File: src/rtl/ps2_pkg.sv
// Shared definitions for the PS/2 receive front end: FSM encodings,
// frame length and default filter/watchdog settings.
package ps2_pkg;

  typedef enum logic [1:0] {
    ST_IDLE  = 2'd0,
    ST_SHIFT = 2'd1,
    ST_CHECK = 2'd2
  } rx_state_e;

  localparam int FRAME_EDGES        = 11;
  localparam int DEF_FILTER_LEN     = 8;
  localparam int DEF_TIMEOUT_CYCLES = 200000;
  localparam int DEF_TO_W           = 18;

  // Odd parity holds when data bits and parity bit XOR to 1.
  function automatic logic parity_ok(input logic [8:0] bits);
    return ^bits;
  endfunction

endpackage

File: src/rtl/ps2_line_filter.sv
// 2-FF synchroniser, FILTER_LEN-sample level filter and registered
// falling-edge strobe for one PS/2 line (used for ps2_c).
module ps2_line_filter #(
  parameter int FILTER_LEN = 8
) (
  input  logic clk,
  input  logic rst_n,
  input  logic line_i,
  output logic fall_edge_o
);

  logic [1:0]            sync_q, sync_d;
  logic [FILTER_LEN-1:0] shreg_q, shreg_d;
  logic                  level_q, level_d;
  logic                  fall_q, fall_d;

  always_comb begin
    sync_d  = {sync_q[0], line_i};
    shreg_d = {shreg_q[FILTER_LEN-2:0], sync_q[1]};
    level_d = level_q;
    if (shreg_d == '0) begin
      level_d = 1'b0;
    end else if (&shreg_d) begin
      level_d = 1'b1;
    end
    // Strobe is registered together with the level, so it lands FILTER_LEN+2 cycles after the pin.
    fall_d = level_q & ~level_d;
  end

  always_ff @(posedge clk or negedge rst_n) begin
    if (!rst_n) begin
      sync_q  <= '1;
      shreg_q <= '1;
      level_q <= 1'b1;
      fall_q  <= 1'b0;
    end else begin
      sync_q  <= sync_d;
      shreg_q <= shreg_d;
      level_q <= level_d;
      fall_q  <= fall_d;
    end
  end

  assign fall_edge_o = fall_q;

endmodule

File: src/rtl/ps2_rx_frontend.sv
// PS/2 receive front end: filtered clock edges, 11-edge frame counter and
// device-to-host deserialiser. Optional idle watchdog: PS2_RX_TIMEOUT_EN.
module ps2_rx_frontend
  import ps2_pkg::*;
#(
  parameter int FILTER_LEN     = DEF_FILTER_LEN,
  parameter int TIMEOUT_CYCLES = DEF_TIMEOUT_CYCLES,
  parameter int TO_W           = DEF_TO_W
) (
  input  logic       clk,
  input  logic       rst,
  input  logic       ps2_c,
  input  logic       ps2_d,
  input  logic       rx_en,
  output logic       fall_edge,
  output logic       trama_terminada,
  output logic [7:0] dout,
  output logic       rx_done,
  output logic       parity_err,
  output logic       frame_err
);

  rx_state_e   state_q, state_d;
  logic [3:0]  edge_cnt_q, edge_cnt_d;
  logic [9:0]  shreg_q, shreg_d;
  logic        cap_q, cap_d;
  logic [7:0]  dout_q, dout_d;
  logic [1:0]  d_sync_q, d_sync_d;
  logic        d_bit;
  logic        timeout;

  ps2_line_filter #(.FILTER_LEN(FILTER_LEN)) u_clk_filter (
    .clk         (clk),
    .rst_n       (rst),
    .line_i      (ps2_c),
    .fall_edge_o (fall_edge)
  );

  assign d_bit = d_sync_q[1];

`ifdef PS2_RX_TIMEOUT_EN
  logic [TO_W-1:0] wd_q, wd_d;

  always_comb begin
    wd_d    = '0;
    timeout = 1'b0;
    if (state_q == ST_SHIFT && !fall_edge) begin
      if (wd_q == TO_W'(TIMEOUT_CYCLES - 1)) begin
        timeout = 1'b1;
      end else begin
        wd_d = wd_q + 1'b1;
      end
    end
  end

  always_ff @(posedge clk or negedge rst) begin
    if (!rst) begin
      wd_q <= '0;
    end else begin
      wd_q <= wd_d;
    end
  end
`else
  logic [TO_W-1:0] unused_to_limit;
  assign unused_to_limit = TO_W'(TIMEOUT_CYCLES);
  assign timeout         = 1'b0;
`endif

  always_comb begin
    state_d         = state_q;
    edge_cnt_d      = edge_cnt_q;
    shreg_d         = shreg_q;
    cap_d           = cap_q;
    dout_d          = dout_q;
    d_sync_d        = {d_sync_q[0], ps2_d};
    trama_terminada = 1'b0;
    rx_done         = 1'b0;
    parity_err      = 1'b0;
    frame_err       = 1'b0;

    // Frame counter runs even with capture off so the Tx side sees its own frame end.
    if (fall_edge) begin
      if (edge_cnt_q == 4'(FRAME_EDGES - 1)) begin
        edge_cnt_d      = '0;
        trama_terminada = 1'b1;
      end else begin
        edge_cnt_d = edge_cnt_q + 4'd1;
      end
    end

    case (state_q)
      ST_IDLE: begin
        if (fall_edge) begin
          state_d   = ST_SHIFT;
          cap_d     = rx_en & ~d_bit;
          frame_err = rx_en & d_bit;
        end
      end
      ST_SHIFT: begin
        if (fall_edge) begin
          shreg_d = {d_bit, shreg_q[9:1]};
          if (edge_cnt_q == 4'(FRAME_EDGES - 1)) begin
            state_d = ST_CHECK;
          end
        end else if (timeout) begin
          state_d    = ST_IDLE;
          edge_cnt_d = '0;
          frame_err  = cap_q;
        end
      end
      ST_CHECK: begin
        state_d = ST_IDLE;
        if (cap_q) begin
          if (!shreg_q[9]) begin
            frame_err = 1'b1;
          end else if (!parity_ok(shreg_q[8:0])) begin
            parity_err = 1'b1;
          end else begin
            rx_done = 1'b1;
            dout_d  = shreg_q[7:0];
          end
        end
      end
      default: state_d = ST_IDLE;
    endcase
  end

  // The new byte is visible in the same cycle as rx_done.
  assign dout = dout_d;

  always_ff @(posedge clk or negedge rst) begin
    if (!rst) begin
      state_q    <= ST_IDLE;
      edge_cnt_q <= '0;
      shreg_q    <= '0;
      cap_q      <= 1'b0;
      dout_q     <= 8'h00;
      d_sync_q   <= '1;
    end else begin
      state_q    <= state_d;
      edge_cnt_q <= edge_cnt_d;
      shreg_q    <= shreg_d;
      cap_q      <= cap_d;
      dout_q     <= dout_d;
      d_sync_q   <= d_sync_d;
    end
  end

endmodule
File: config.mk
export PLATFORM = ihp-sg13g2
export DESIGN_NAME = ps2_rx_frontend
export DESIGN_NICKNAME = d
export VERILOG_FILES = /design/src/rtl/ps2_pkg.sv /design/src/rtl/ps2_line_filter.sv /design/src/rtl/ps2_rx_frontend.sv
export SDC_FILE = /design/constraint.sdc
export NUM_CORES = 1
export LEC_CHECK = 0
export BUFFER_PORTS_ARGS = -buffer_cell sg13g2_buf_1
export CORE_MARGIN = 18
export CORE_UTILIZATION = 30
export DETAILED_ROUTE_END_ITERATION = 10
export GPL_ROUTABILITY_DRIVEN = 0
export PLACE_DENSITY = 0.49
export REMOVE_ABC_BUFFERS = 1
export SETUP_SLACK_MARGIN = 0.02
export SLEW_MARGIN = 15
export SYNTH_ARGS = -nofsm -noshare
export SYNTH_HDL_FRONTEND = slang
export SYNTH_SLANG_ARGS = --single-unit
File: constraint.sdc
create_clock -name clk -period 1.01 [get_ports clk]
set_input_delay 0.101 -clock clk [delete_from_list [all_inputs] [get_ports clk]]
set_output_delay 0.101 -clock clk [all_outputs]
set_load 0.01 [all_outputs]
==> impl.org, run 1 <==
** Status
- Result of the run :: complete, but fails checks
- The checks that failed: setup timing.

** Die
- Measured along the x axis, the die boundary spans between 100 and 150 µm.
- Boundary Pins :: 18
- Total Die Area :: 17,400 µm²
- Height of the die :: 132 µm
- The floorplan step defined a core boundary enclosing between 9000 and 10,000 µm².
- Row generation in the floorplan step produced 25 rows.
- Effective utilization at floorplan :: a little over 30%
- Number of tap cells added at floorplan :: 0

** Clock network
- The H-tree was split into 3 levels.
- Counting along the longest clock path gives a buffer depth of 2.
- For this design, the sink count on the clock tree is 38.
- In this run the clock root is driven by a sg13g2_buf_4.
- Clock edge transition at the registers on the reported setup and hold paths :: 0.04 ns
- TritonCTS clock tree :: built
- Buffers inserted during clock tree synthesis total 9.
- Clock latency on the worst-skew pair, taken at its later pin, is 0.22 ns.

** Setup path
- Grouping stages by cell kind, the critical path spends the most delay in multiplexers.
- Combined buffer and inverter count along the critical path :: 2
- Required time at the worst-slack endpoint :: 0.91 ns
- The number of cells on the worst reg-to-reg path is 7.
- The endpoint identified for the worst register-to-register timing path is dout_q[7].
- The critical path goes through xnor2_1 -> xnor2_1 -> xnor2_1 -> mux2_2 -> buf_2 -> mux2_1 -> buf_2.
- The worst register-to-register path begins at shreg_q[6].
- In this run the worst path has a maximum fanout of 3.
- Crit-path most repeated cell :: sg13g2_xnor2_1
- Type of the worst setup path :: reg -> out
- Across all register-to-register paths, the minimum setup slack is -0.16 ns.
- WP data arrival :: around 1.3 ns
- The slowest stage of the critical path is the sg13g2_mux2_2 cell.
- Crit. End Element :: primary output
- Maximum cell stage delay along the critical path :: 0.22 ns
- CP startpoint kind :: register

** Placement
- The HPWL after detailed placement is 2.98 mm.
- After detailed placement, the total cell area comes to 3130 µm².
- Cell count after placement :: 163
- Buffers placed on the I/O ports in this run total 17.
- Worst slack at placement :: -0.157 ns

** Timing
- After layout, the worst path uses 139% of the clock period.
- The max-slew violation count came to 0.
- Clock period minus worst slack :: 1.40 ns
- Setup TNS :: -4.44 ns
- The worst pin sits at a relative slew slack of 91.4%.
- Setup repair after global routing could not meet its margin everywhere.
- The clock arrives with 0.00380 ns of skew.
- Worst Setup Slack, final :: -0.394 ns
- Max Freq :: between 700 and 800 MHz
- Max-fanout violation count :: 0
- The final number of hold-violating endpoints was 0.
- For the pin with the worst max-slew slack, the measured transition is between 0.2 and 0.25 ns.
- Setup violations remaining at the end of the flow were counted as 18.

** Finish
- The net count of the finished layout is 190.
- Of the cells placed in the final design, the portion with a size suffix greater than 1 is 22.2%.
- Area growth syn-to-layout :: 24.6%
- Once layout is complete, the cells apart from fillers number roughly 190.
- The repair_antennas step left the layout with diodes totalling 0.
- After routing the design area is between 3000 and 4000 µm².

** GRT
- Global-route usage over all layers :: 3.58%
- Initial antenna violation count :: 0
- Remaining global-route overflow :: 0
- Number of global-route vias before repair :: approximately 1,100
- Entering global routing, the biggest net connects 9 pins.
- First-pass GRT wire length :: around 6.7 mm

** Route
- Remaining design rule violation count :: 0
- Using the TritonRoute via totals, the vias-per-cell ratio works out to 5.59.
- Total Routed Length :: 4.15 mm
- The detail route stage leaves a number of antenna-violating nets equal to 0.
- Number of violations reported at the end of detailed-routing iteration 0 :: 50
- Via count :: 1,034
- Dividing the detail-routed wire length by the instance count gives 22.4 µm.
- DR pass1 iterations :: 4

** Synthesis
- Most frequently used cell type in the post-synthesis netlist :: sg13g2_dfrbpq_1
- Post-synth design cell area :: between 2000 and 3000 µm²
- Area leader, netlist :: sg13g2_dfrbpq_1
- Post-synth top flop :: sg13g2_dfrbpq_1
- After synthesis, flip-flops and latches occupy 67.2% of the total area.
- Average size of a mapped cell :: 24.1 µm²
- Counting flops and latches in the post-synthesis netlist gives 38.
- Area fraction of the dominant cell type after synthesis :: 67.2%
- Commonest cells in the synthesized netlist :: 38 x sg13g2_dfrbpq_1, 16 x sg13g2_mux2_1, 9 x sg13g2_nand2_1, 9 x sg13g2_xnor2_1, 7 x sg13g2_o21ai_1
- Counting every instance in the synthesized netlist gives 115.
- For this run, the number of Yosys warnings is 1.
- In this run, distinct cell masters in the synthesized netlist total 18.
- Yosys attributes the largest share of cell area to sg13g2_dfrbpq_1 67%, sg13g2_mux2_1 10%, sg13g2_xnor2_1 4.7%.

** Pwr
- The analysis attributes to cell leakage a power of 364 nW.
- Worst vdd rail ir drop :: ~3.5 mV
- Overall power after layout :: 2.79 mW
- For this design the ratio of total power to cell area is 809 nW/µm².

** Worst hold path
- Hold Crit Class :: in -> reg
- Source of the worst hold timing path :: rx_en
- For hold timing, the worst endpoint is cap_q.
- Number of cells on the worst hold path :: 3

** Run
- Number of max-capacitance violations reported :: 0
==> metal layers <==
layer | global-route usage (%) | routed length, µm | vias up
Metal4 | 0 | 28 | 0
Metal3 | 5.51 | 1740 | 10
Metal2 | 9.31 | 2380 | 454
Metal1 | - | - | 570
Metal5 | 0 | 0 | -
==> registers in the layout, indices dropped and copies added, names as in the netlist, 2 cells and up <==
signal / cells
shreg_q: 10
u_clk_filter.sync_q: 2
state_q: 2
u_clk_filter.shreg_q: 7
dout_q: 8
d_sync_q: 2
edge_cnt_q: 4
==> worst register-to-register path, stage delays in order (launching register included) <==
cell,delay [ns]
sg13g2_dfrbpq_2,0.19
sg13g2_xnor2_1,0.10
sg13g2_xnor2_1,0.12
sg13g2_xnor2_1,0.13
sg13g2_mux2_2,0.22
sg13g2_buf_8,0.09
sg13g2_mux2_1,0.14
sg13g2_buf_1,0.07
==> cells in the final DEF, fill, tap and decap left out <==
cell and count:
sg13g2_o21ai_1 7, sg13g2_and2_1 2, sg13g2_xnor2_1 9, sg13g2_nor3_1 2
sg13g2_nor4_1 2, sg13g2_mux2_1 16, sg13g2_nand4_1 3, sg13g2_nand2_1 8
sg13g2_inv_1 8, sg13g2_buf_2 17, sg13g2_a21oi_1 3, sg13g2_nor4_2 1
sg13g2_buf_4 9, sg13g2_nor2b_2 2, sg13g2_buf_8 3, sg13g2_buf_1 39
sg13g2_nand2_2 1, sg13g2_dlygate4sd3_1 2, sg13g2_dfrbpq_2 5, sg13g2_nand3_1 2
sg13g2_nand3b_1 2, sg13g2_nor2_1 6, sg13g2_dfrbpq_1 33, sg13g2_mux2_2 3
==> cell type report <==
class | count | area [µm²]
clock buffers | 9 | 131
clock inverters | 2 | 10.9
fillers | 571 | 5580
inverters | 6 | 32.7
multi-input cells | 69 | 865
flip-flops and latches | 38 | 1870
repair buffers | 61 | 541
==> worst max-delay path by stage <==
stage,to,from,depth (start not counted)
floorplan,dout_q[6],shreg_q[3],5
global placement,dout[0],shreg_q[8],7
detailed placement,dout[1],shreg_q[8],7
CTS,dout[6],shreg_q[8],7
global route,dout[3],shreg_q[8],7
finish,dout[6],shreg_q[6],7
==> repair_timing <==
action | 4_1_cts | 5_1_grt
endpoints found under the setup margin | 20 | 20
hold endpoints to repair | 2 | 0
pin swaps | 2 | 9
setup buffers | 3 | 9
resized for setup | 17 | 10
hold buffers | 2 | 0
==> where the power goes <==
part	internal [mW]	switching, mW	total (mW)
Combinational	0.0273	0.0370	0.0643
Clock	0.332	0.319	0.652
Sequential	2.06	0.0154	2.07
Total	2.42	0.372	2.79
==> per-stage QoR <==
step / utilization (%) / hold slack [ns]
after floorplan: - / 0.152
after global placement: 34.7 / 0.186
after detailed placement: 34.7 / 0.187
after CTS: 37.3 / 0.128
after global routing: 38.2 / 0.125
final: 38.2 / 0.140
==> kinds of logic (layout without fill, tap and decap cells) <==
kind of cell,count (synthesis),in the layout,share of synthesized area [%]
flip-flops,38,38,67.2
AND/OR/NAND/NOR,31,31,9.83
multiplexers,19,19,12.6
AO/OA/AOI/OAI,10,10,3.28
XOR/XNOR,9,9,4.72
buffers and inverters,8,78,2.29
(Power assumes the default switching activity.)
==> inputs of run 2 (changes only) <==
ABC_CLOCK_PERIOD_IN_PS = 1010   (was not set)
PLACE_DENSITY = not set   (was 0.49)
PLACE_DENSITY_LB_ADDON = 0.25   (was not set)
==> run 2 against run 1 <==
Sequential share of layout area grew 0.19 points; clock skew rose by 0.00082 ns; combinational power shrank 8.1%; non-clock buffer count down 3; register-to-register slack got worse by 0.04 ns; the flow still finishes with violations (setup timing); sequential cell count did not move; cell count is 1.6% lower; maximum frequency down 2.3%.
==> impl.org, run 2 (same netlist as run 1, synthesis figures left out) <==
** GRT
- The number of global-route vias before repair was 1,100 (-0.99%).
- Initial antenna violation count :: 0 (unchanged)
- The wire length of the first global-routing pass was 6.64 mm (-0.54%).
- Global-route usage over all layers :: 3.64% (+0.058 points)
- The maximum number of pins on one net before global-route repair was 9 (unchanged).
- The total overflow reported by the global router was 0 (unchanged).

** Route
- The total number of vias was 1,001 (-3.2%).
- The routed length on Metal2 was 2.25 mm (-5.7%).
- Ratio of routed vias to standard cells :: 5.50 (-1.6%)
- The wire length reported by the detailed router was 4.11 mm (-0.94%).
- The first-pass iteration count of the detailed router was 4 (unchanged).
- Metal4 WL :: 12 µm (-57%)
- Number of violations reported at the end of detailed-routing iteration 0 :: 46 (-8.0%)
- Remaining design rule violation count :: 0 (unchanged)
- Wire length per cell :: 22.6 µm (+0.69%)
- The count of antenna-violating nets left after detailed routing came to 0 (unchanged).
- Routed length on Metal3 :: 1.85 mm (+6.4%)

** Pwr
- The maximum vdd drop is 4.65 mV (+33%).
- The leakage dissipation is 369 nW (+1.3%).
- The total power of the final layout was 2.80 mW (+0.22%).
- Total power per unit cell area :: 811 nW/µm² (+0.27%)

** Die
- Height of the die :: 132 µm (unchanged)
- Die extent in x :: 132 µm (unchanged)
- The overall die area was 17,400 µm² (unchanged).
- Number of placement rows :: 25 (unchanged)
- The I/O pin count came to 18 (unchanged).
- The starting utilization of the core area came to 30.7% (unchanged).
- Total core area :: 9030 µm² (unchanged)
- Number of tap cells added at floorplan :: 0 (unchanged)

** Placement
- The minimum setup slack after placement was -0.170 ns (-0.0126 ns).
- The count of port buffers added during placement came to 17 (unchanged).
- The sum of net half-perimeters after detailed placement was 2.95 mm (-1.0%).

** Timing
- The final number of hold-violating endpoints is 0 (unchanged).
- Worst Setup Slack, final :: -0.426 ns (-0.0326 ns)
- Unrepaired setup endpoints after global routing :: true
- The number of setup violations in the final report is 18 (unchanged).
- Clock period minus worst slack :: 1.44 ns (+0.0326 ns)
- The transition at the pin with the smallest max-transition slack came to 0.233 ns (+0.0183 ns).
- The number of max-fanout violations in the final report is 0 (unchanged).
- The final period utilization came to 142% (+3.2 points).
- Setup TNS :: -5.12 ns (-0.681 ns)
- The max-slew violation count came to 0 (unchanged).
- The tightest hold margin was 0.137 ns (-0.00281 ns).
- The headroom to the max-slew limit came to 90.7% (-0.73 points).
- Final setup skew :: 0.00462 ns (+0.000815 ns)
- Max Freq :: 696 MHz (-2.3%)

** Finish
- Final #Nets :: 187 (-1.6%)
- The library cell used most frequently in the layout, excluding fill and tap cells, is sg13g2_buf_1.
- Most used cells in the layout excluding fill and tap cells :: 38 x sg13g2_buf_1, 30 x sg13g2_dfrbpq_1, 16 x sg13g2_mux2_1
- Top register by number of flip-flops :: shreg_q
- Layout Utilization :: 38.2% (about the same)
- Seq. cell area :: 1880 µm² (+0.29%)
- The synthesis-to-finish area growth is 24.6% (about the same).
- Registers with the most flip-flops :: shreg_q: 10 flops, dout_q: 8 flops, u_clk_filter.shreg_q: 7 flops
- The number of inserted diodes came to 0 (unchanged).
- Number of flip-flops under the largest register name :: 10 (unchanged)
- The footprint of the multi-input gates came to 869 µm² (+0.42%).
- Proportion of layout cells with a drive suffix above 1 :: 23.6% (+1.5 points)
- The number of fillers in the final layout came to 555 (-2.8%).

** Worst hold path
- WHS Endpoint :: cap_q
- Number of cells on the worst hold path :: 3 (unchanged)
- The path class of the tightest hold or removal check is in -> reg.
- Source of the worst hold timing path :: rx_en

** Run
- Number of max-capacitance violations reported :: 0 (unchanged)

** Setup path
- WP data arrival :: 1.34 ns (+0.04 ns)
- The maximum cell stage delay along the critical path was 0.25 ns (+0.03 ns).
- Worst-case reg-to-reg path depth :: 7 (unchanged)
- The worst setup path is launched from a register.
- By startpoint and endpoint, the worst setup path is classified as reg -> out.
- STA classifies the critical path endpoint as a primary output.
- Worst-path fanout max :: 3 (unchanged)
- The sum of buffers and inverters on the critical path was 2 (unchanged).
- In this run the critical register-to-register path is captured at dout_q[3].
- Minimum setup slack among reg-to-reg paths :: -0.20 ns (-0.04 ns)
- Among all stages on the critical path, the largest delay is contributed by sg13g2_mux2_2.
- R2r startpoint :: shreg_q[3]
- The required time of the critical path came to 0.91 ns (about the same).
- Counting stages on the worst path, the most repeated cell is sg13g2_xnor2_1.
- Walking the worst path, the cells encountered are xnor2_1 -> xnor2_1 -> xnor2_1 -> mux2_2 -> buf_8 -> mux2_1 -> buf_2.
- Grouping stages by cell kind, the critical path spends the most delay in multiplexers.

** Clock network
- The number of clock sinks seen by CTS was 38 (unchanged).
- Maximum buffer depth of the clock tree :: 2 (unchanged)
- The insertion delay to the later sink of the worst-skew pair came to 0.22 ns (about the same).
- The number of H-tree branching levels is 3 (unchanged).
- Clock root buffer master :: sg13g2_buf_4
- The number of CTS-inserted buffers came to 9 (unchanged).
- TritonCTS built the clock tree.
- Clock edge transition at the registers on the reported setup and hold paths :: 0.04 ns (about the same)

** Status
- The flow ran to the end, but the final reports show violations.
- Failing checks :: setup timing
run 2: how the worst max path moves through the flow:
| stage | startpoint | endpoint | slack, ns | depth (start not counted) |
|---|---|---|---|---|
| finish | shreg_q[3] | dout[7] | -0.43 | 7 |
| global route | shreg_q[3] | dout[7] | -0.53 | 7 |
| floorplan | shreg_q[3] | dout_q[6] | -0.12 | 5 |
| detailed placement | shreg_q[3] | dout[3] | -0.17 | 7 |
| global placement | shreg_q[3] | dout[4] | -0.15 | 7 |
| CTS | shreg_q[6] | dout[7] | -0.42 | 7 |
run 2: where the power goes:
part           total, mW  internal, mW  switching [mW]
registers           2.08          2.06          0.0163
logic             0.0591        0.0237          0.0354
clock network      0.662         0.332           0.330
total               2.80          2.42           0.381
run 2: worst register-to-register path, delay by kind of cell (launching register included):
kind,cells,stage delay (ns)
flip-flops,1,0.19
multiplexers,2,0.39
XOR/XNOR,3,0.35
buffers and inverters,2,0.17
run 2: area by class of cell:
type / count / share of cell area (%)
flip-flops and latches: 38 / 54.4
multi-input cells: 69 / 25.2
repair buffers: 58 / 15.4
clock buffers: 9 / 3.79
inverters: 6 / 0.947
clock inverters: 2 / 0.316
run 2: per-layer routing:
layer / track usage, % / part of all wire (%) / up-vias
Metal1: - / - / 557
Metal2: 8.76 / 55 / 442
Metal3: 6.12 / 45 / 2
Metal4: 0 / 0.29 / 0
Metal5: 0 / 0 / -
run 2: through the flow:
stage | std cells | instance area (µm²)
2_1_floorplan | 113 | 2740
3_3_place_gp | 161 | 3110
3_5_place_dp | 161 | 3110
4_1_cts | 176 | 3330
5_1_grt | 182 | 3450
6_report | 182 | 3450
run 2: repair_timing:
item,CTS,global route
setup buffers,2,6
resized for setup,12,17
hold buffers,2,0
pin swaps,2,6
endpoints found under the hold margin,2,0
setup endpoints to repair,20,20
==> inputs of run 3 (changes only) <==
SYNTH_HIERARCHICAL = 1   (was not set)
==> run 3 against run 2 <==
Maximum frequency increased by 1.2%; critical endpoint is now dout[0]; largest cell class unchanged; worst hold slack worse by 0.041 ns; synthesized cell count unchanged; synthesized area up 0.39%; wire length fell by 2.0%; combinational power increased by 4.1%; utilization up 0.39 points; critical path depth unchanged; sequential cell count unchanged; sequential share of layout area fell by 0.92 points; setup slack better by 0.016 ns; the run still ends with setup timing unresolved; clock power shrank 2%.
==> impl.org, run 3 <==
** Status
- Result of the run :: complete, but fails checks
- Failing checks :: setup timing

** Die
- The number of tap instances is 0 (unchanged).
- Number of placement rows :: 25 (unchanged)
- The die extent in x was 132 µm (+0.14%).
- Total core area :: 9070 µm² (+0.50%)
- Total Die Area :: 17,500 µm² (+0.28%)
- Effective utilization at floorplan :: 30.6% (-0.033 points)
- Boundary Pins :: 18 (unchanged)
- The die extent in y is 132 µm (+0.14%).

** Clock network
- The number of clock sinks seen by CTS came to 38 (unchanged).
- The maximum count of clock buffers along a single path came to 2 (unchanged).
- Clock buffers created by TritonCTS :: 9 (unchanged)
- CTS placed an instance of sg13g2_buf_4 at the clock tree root.
- The insertion delay to the later sink of the worst-skew pair is 0.22 ns (about the same).
- TritonCTS built the clock tree.
- Clock edge transition at the registers on the reported setup and hold paths :: 0.04 ns (about the same)
- The number of H-tree branching levels came to 3 (unchanged).

** Timing
- Count of final setup violators :: 18 (unchanged)
- The final sum of negative setup slack is -4.88 ns (+0.239 ns).
- The tightest hold margin is 0.0962 ns (-0.0409 ns).
- The transition at the pin with the smallest max-transition slack came to 0.215 ns (-0.0183 ns).
- Final number of hold-violating endpoints :: 0 (unchanged)
- Max Freq :: 704 MHz (+1.2%)
- Pins Over Slew Limit :: 0 (unchanged)
- The final critical path time including I/O delays and setup was 1.42 ns (-0.0164 ns).
- The headroom to the max-slew limit came to 91.4% (+0.73 points).
- The final worst-path setup slack was -0.410 ns (+0.0164 ns).
- The final period utilization came to 141% (-1.6 points).
- Max-fanout violation count :: 0 (unchanged)
- The post-route clock skew came to 0.00385 ns (-0.000769 ns).
- Unrepaired setup endpoints after global routing :: true

** Setup path
- The critical path is of the reg -> out type.
- The flop-to-flop setup slack is -0.18 ns (+0.02 ns).
- On the critical path the largest part of the delay comes from multiplexers.
- The worst setup path is launched from a register.
- Worst-path fanout max :: 6 (+3)
- Cell Chain, Critical Path :: xnor2_1 -> xnor2_1 -> xnor2_1 -> mux2_2 -> buf_8 -> mux2_1 -> buf_2
- Counting stages on the worst path, the most repeated cell is sg13g2_xnor2_1.
- The worst setup path is captured at a primary output.
- The required time of the critical path came to 0.91 ns (about the same).
- The maximum cell stage delay along the critical path came to 0.23 ns (-0.02 ns).
- For this design, the slowest cell found on the critical path is sg13g2_mux2_2.
- Combined buffer and inverter count along the critical path :: 2 (unchanged)
- WP data arrival :: 1.32 ns (-0.02 ns)

** Synthesis
- Area leader, netlist :: sg13g2_dfrbpq_1
- Post-synth design cell area :: 2780 µm² (+0.39%)
- Cells after Synth :: 115 (unchanged)
- Average size of a mapped cell :: 24.2 µm² (+0.39%)
- By area the synthesized netlist is led by sg13g2_dfrbpq_1 67%, sg13g2_mux2_1 10%, sg13g2_xnor2_1 4.7%.
- Post-synth top flop :: sg13g2_dfrbpq_1
- Among all cell types in the netlist, the one instantiated most often is sg13g2_dfrbpq_1.
- Number of synthesized register bits :: 38 (unchanged)
- Sequential-to-total area share from yosys stat :: 67.0% (-0.26 points)
- YS warnings :: 4 (+3)
- The proportion of netlist area held by the largest area contributor is 67.0% (-0.26 points).
- Commonest cells in the synthesized netlist :: 38 x sg13g2_dfrbpq_1, 16 x sg13g2_mux2_1, 9 x sg13g2_xnor2_1
- The count of different cell masters after synthesis came to 21 (+3).

** Finish
- The number of inserted diodes is 0 (unchanged).
- Final #Nets :: 191 (+2.1%)
- The core utilization of the finished layout came to 38.6% (+0.39 points).
- Number of flip-flops under the largest register name :: 10 (unchanged)
- The ratio of cells with drive above 1 in the final layout came to 23.7% (+0.030 points).
- The largest registers in the layout are shreg_q: 10 flops, dout_q: 8 flops, u_clk_filter/shreg_q: 7 flops.
- Leaving out fill and tap cells, the most frequent cells in the layout are 40 x sg13g2_buf_1, 32 x sg13g2_dfrbpq_1, 16 x sg13g2_mux2_1.
- The area growth from synthesis to layout is 26.0%.
- The final cell count without fillers was 186 (+2.2%).
- The library cell used most frequently in the layout, excluding fill and tap cells, is sg13g2_buf_1.
- Top register by number of flip-flops :: shreg_q

** Pwr
- Static leakage power :: 364 nW (-1.4%)
- The switching share of power is 13.3% (-0.38 points).
- Switching component of the power :: 0.370 mW (-3.0%)
- Design internal power :: 2.42 mW (+0.17%)
- The power share of the combinational group was 2.2% (about the same).
- The power per cell area is 797 nW/µm² (-1.8%).
- Sequential fraction of design power :: 74.5% (+0.3 points)
- The power share of the clock group was 23.3% (-0.4 points).
- The maximum vdd drop is 8.76 mV (+88%).

** Route
- The count of antenna-violating nets left after detailed routing was 0 (unchanged).
- DR pass1 iterations :: 4 (unchanged)
- Via count :: 994 (-0.70%)
- Remaining design rule violation count :: 0 (unchanged)
- The initial DRC count was 25 (-46%).
- Wire length per cell :: 21.6 µm (-4.2%)
- Total Routed Length :: 4.03 mm (-2.0%)
- The average via count per standard cell came to 5.34 (-2.8%).

** Placement
- Detailed placer's ending HPWL :: 2.97 mm (+0.74%)
- The minimum setup slack after placement is -0.193 ns (-0.0236 ns).
- The cell count after placement was 164 (+1.9%).
- Port bufs :: 17 (unchanged)

** Worst hold path
- Hold Crit Class :: in -> async

** GRT
- Initial antenna violation count :: 0 (unchanged)
- The total overflow reported by the global router was 0 (unchanged).
- The number of global-route vias before repair came to 1,152 (+4.7%).
- The maximum number of pins on one net before global-route repair was 9 (unchanged).
- The total routing resource utilization after global routing is 3.69% (+0.047 points).
- The wire length of the first global-routing pass was 6.95 mm (+4.7%).

** Run
- The number of max-capacitance violations reported was 0 (unchanged).
[run 3: cell count changes in the layout (fill, tap and decap cells not counted), moves of 2 or more]
cell             change
sg13g2_nand2_1       -4
sg13g2_buf_4         +2
sg13g2_or4_1         +2
sg13g2_dfrbpq_1      +2
sg13g2_buf_1         +2
sg13g2_nor4_1        -2
sg13g2_dfrbpq_2      -2
sg13g2_nor2b_2       -2
[run 3: cell families (layout without fill, tap and decap cells)]
logic type / Yosys count / count (layout) / share of synthesized area, %
DFF: 38 / 38 / 67.0
and+or+nand+nor: 28 / 28 / 9.20
muxes: 19 / 19 / 12.6
AOI/OAI and AO/OA: 12 / 12 / 4.05
xor gates and xnor gates: 9 / 9 / 4.70
buffers and inverters: 9 / 80 / 2.48
[run 3: cell type report]
| type | instances | area (µm²) |
|---|---|---|
| clock buffers | 9 | 131 |
| multi-input cells | 68 | 875 |
| fillers | 577 | 5570 |
| clock inverters | 2 | 10.9 |
| inverters | 7 | 39.9 |
| flip-flops and latches | 38 | 1870 |
| repair buffers | 62 | 573 |
[run 3: per-layer routing]
metal   vias up  GRT usage (%)  wire (µm)
Metal1      566              -          -
Metal2      424           9.02       2270
Metal3        4           6.08       1740
Metal4        0              0         23
Metal5        -              0          0
[run 3: power groups by stage]
stage          Sequential [mW]  Combinational (mW)  Clock [mW]
5_1_grt                   2.08              0.0695       0.741
6_report                  2.08              0.0615       0.651
4_1_cts                   2.08              0.0618       0.671
3_3_place_gp              2.10              0.0550           0
2_1_floorplan             2.09              0.0183           0
3_5_place_dp              2.10              0.0576           0
[run 3: timing repair]
item	4_1_cts	5_1_grt
hold buffers	2	0
gates cloned	0	0
setup endpoints to repair	20	23
setup buffers	5	5
pin swaps	4	7
endpoints found under the hold margin	2	0
resized for setup	21	12
[run 3: path summary, 6_finish.rpt]
kind                                   from                       to  depth (start not counted)
max in group asynchronous               rst               shreg_q[4]                          3
min in group clk                      rx_en                    cap_q                          3
worst min register to register  d_sync_q[0]              d_sync_q[1]                          0
worst max-delay path             shreg_q[2]                  dout[0]                          7
worst min-delay path                    rst  u_clk_filter/shreg_q[2]                          1
worst max register to register   shreg_q[2]                dout_q[1]                          7
[run 3: worst reg2reg max path, delay by kind of cell, from the launching register on]
| family | cells | stage delay, ns |
|---|---|---|
| xor+xnor | 3 | 0.34 |
| flops | 1 | 0.19 |
| mux | 2 | 0.38 |
| buf+inv | 2 | 0.18 |
[run 3: per-stage QoR]
step                total power [mW]  area (µm²)
floorplan                       2.11        2750
global placement                2.15        3140
detailed placement              2.15        3140
CTS                             2.81        3410
global route                    2.89        3500
finish                          2.79        3500
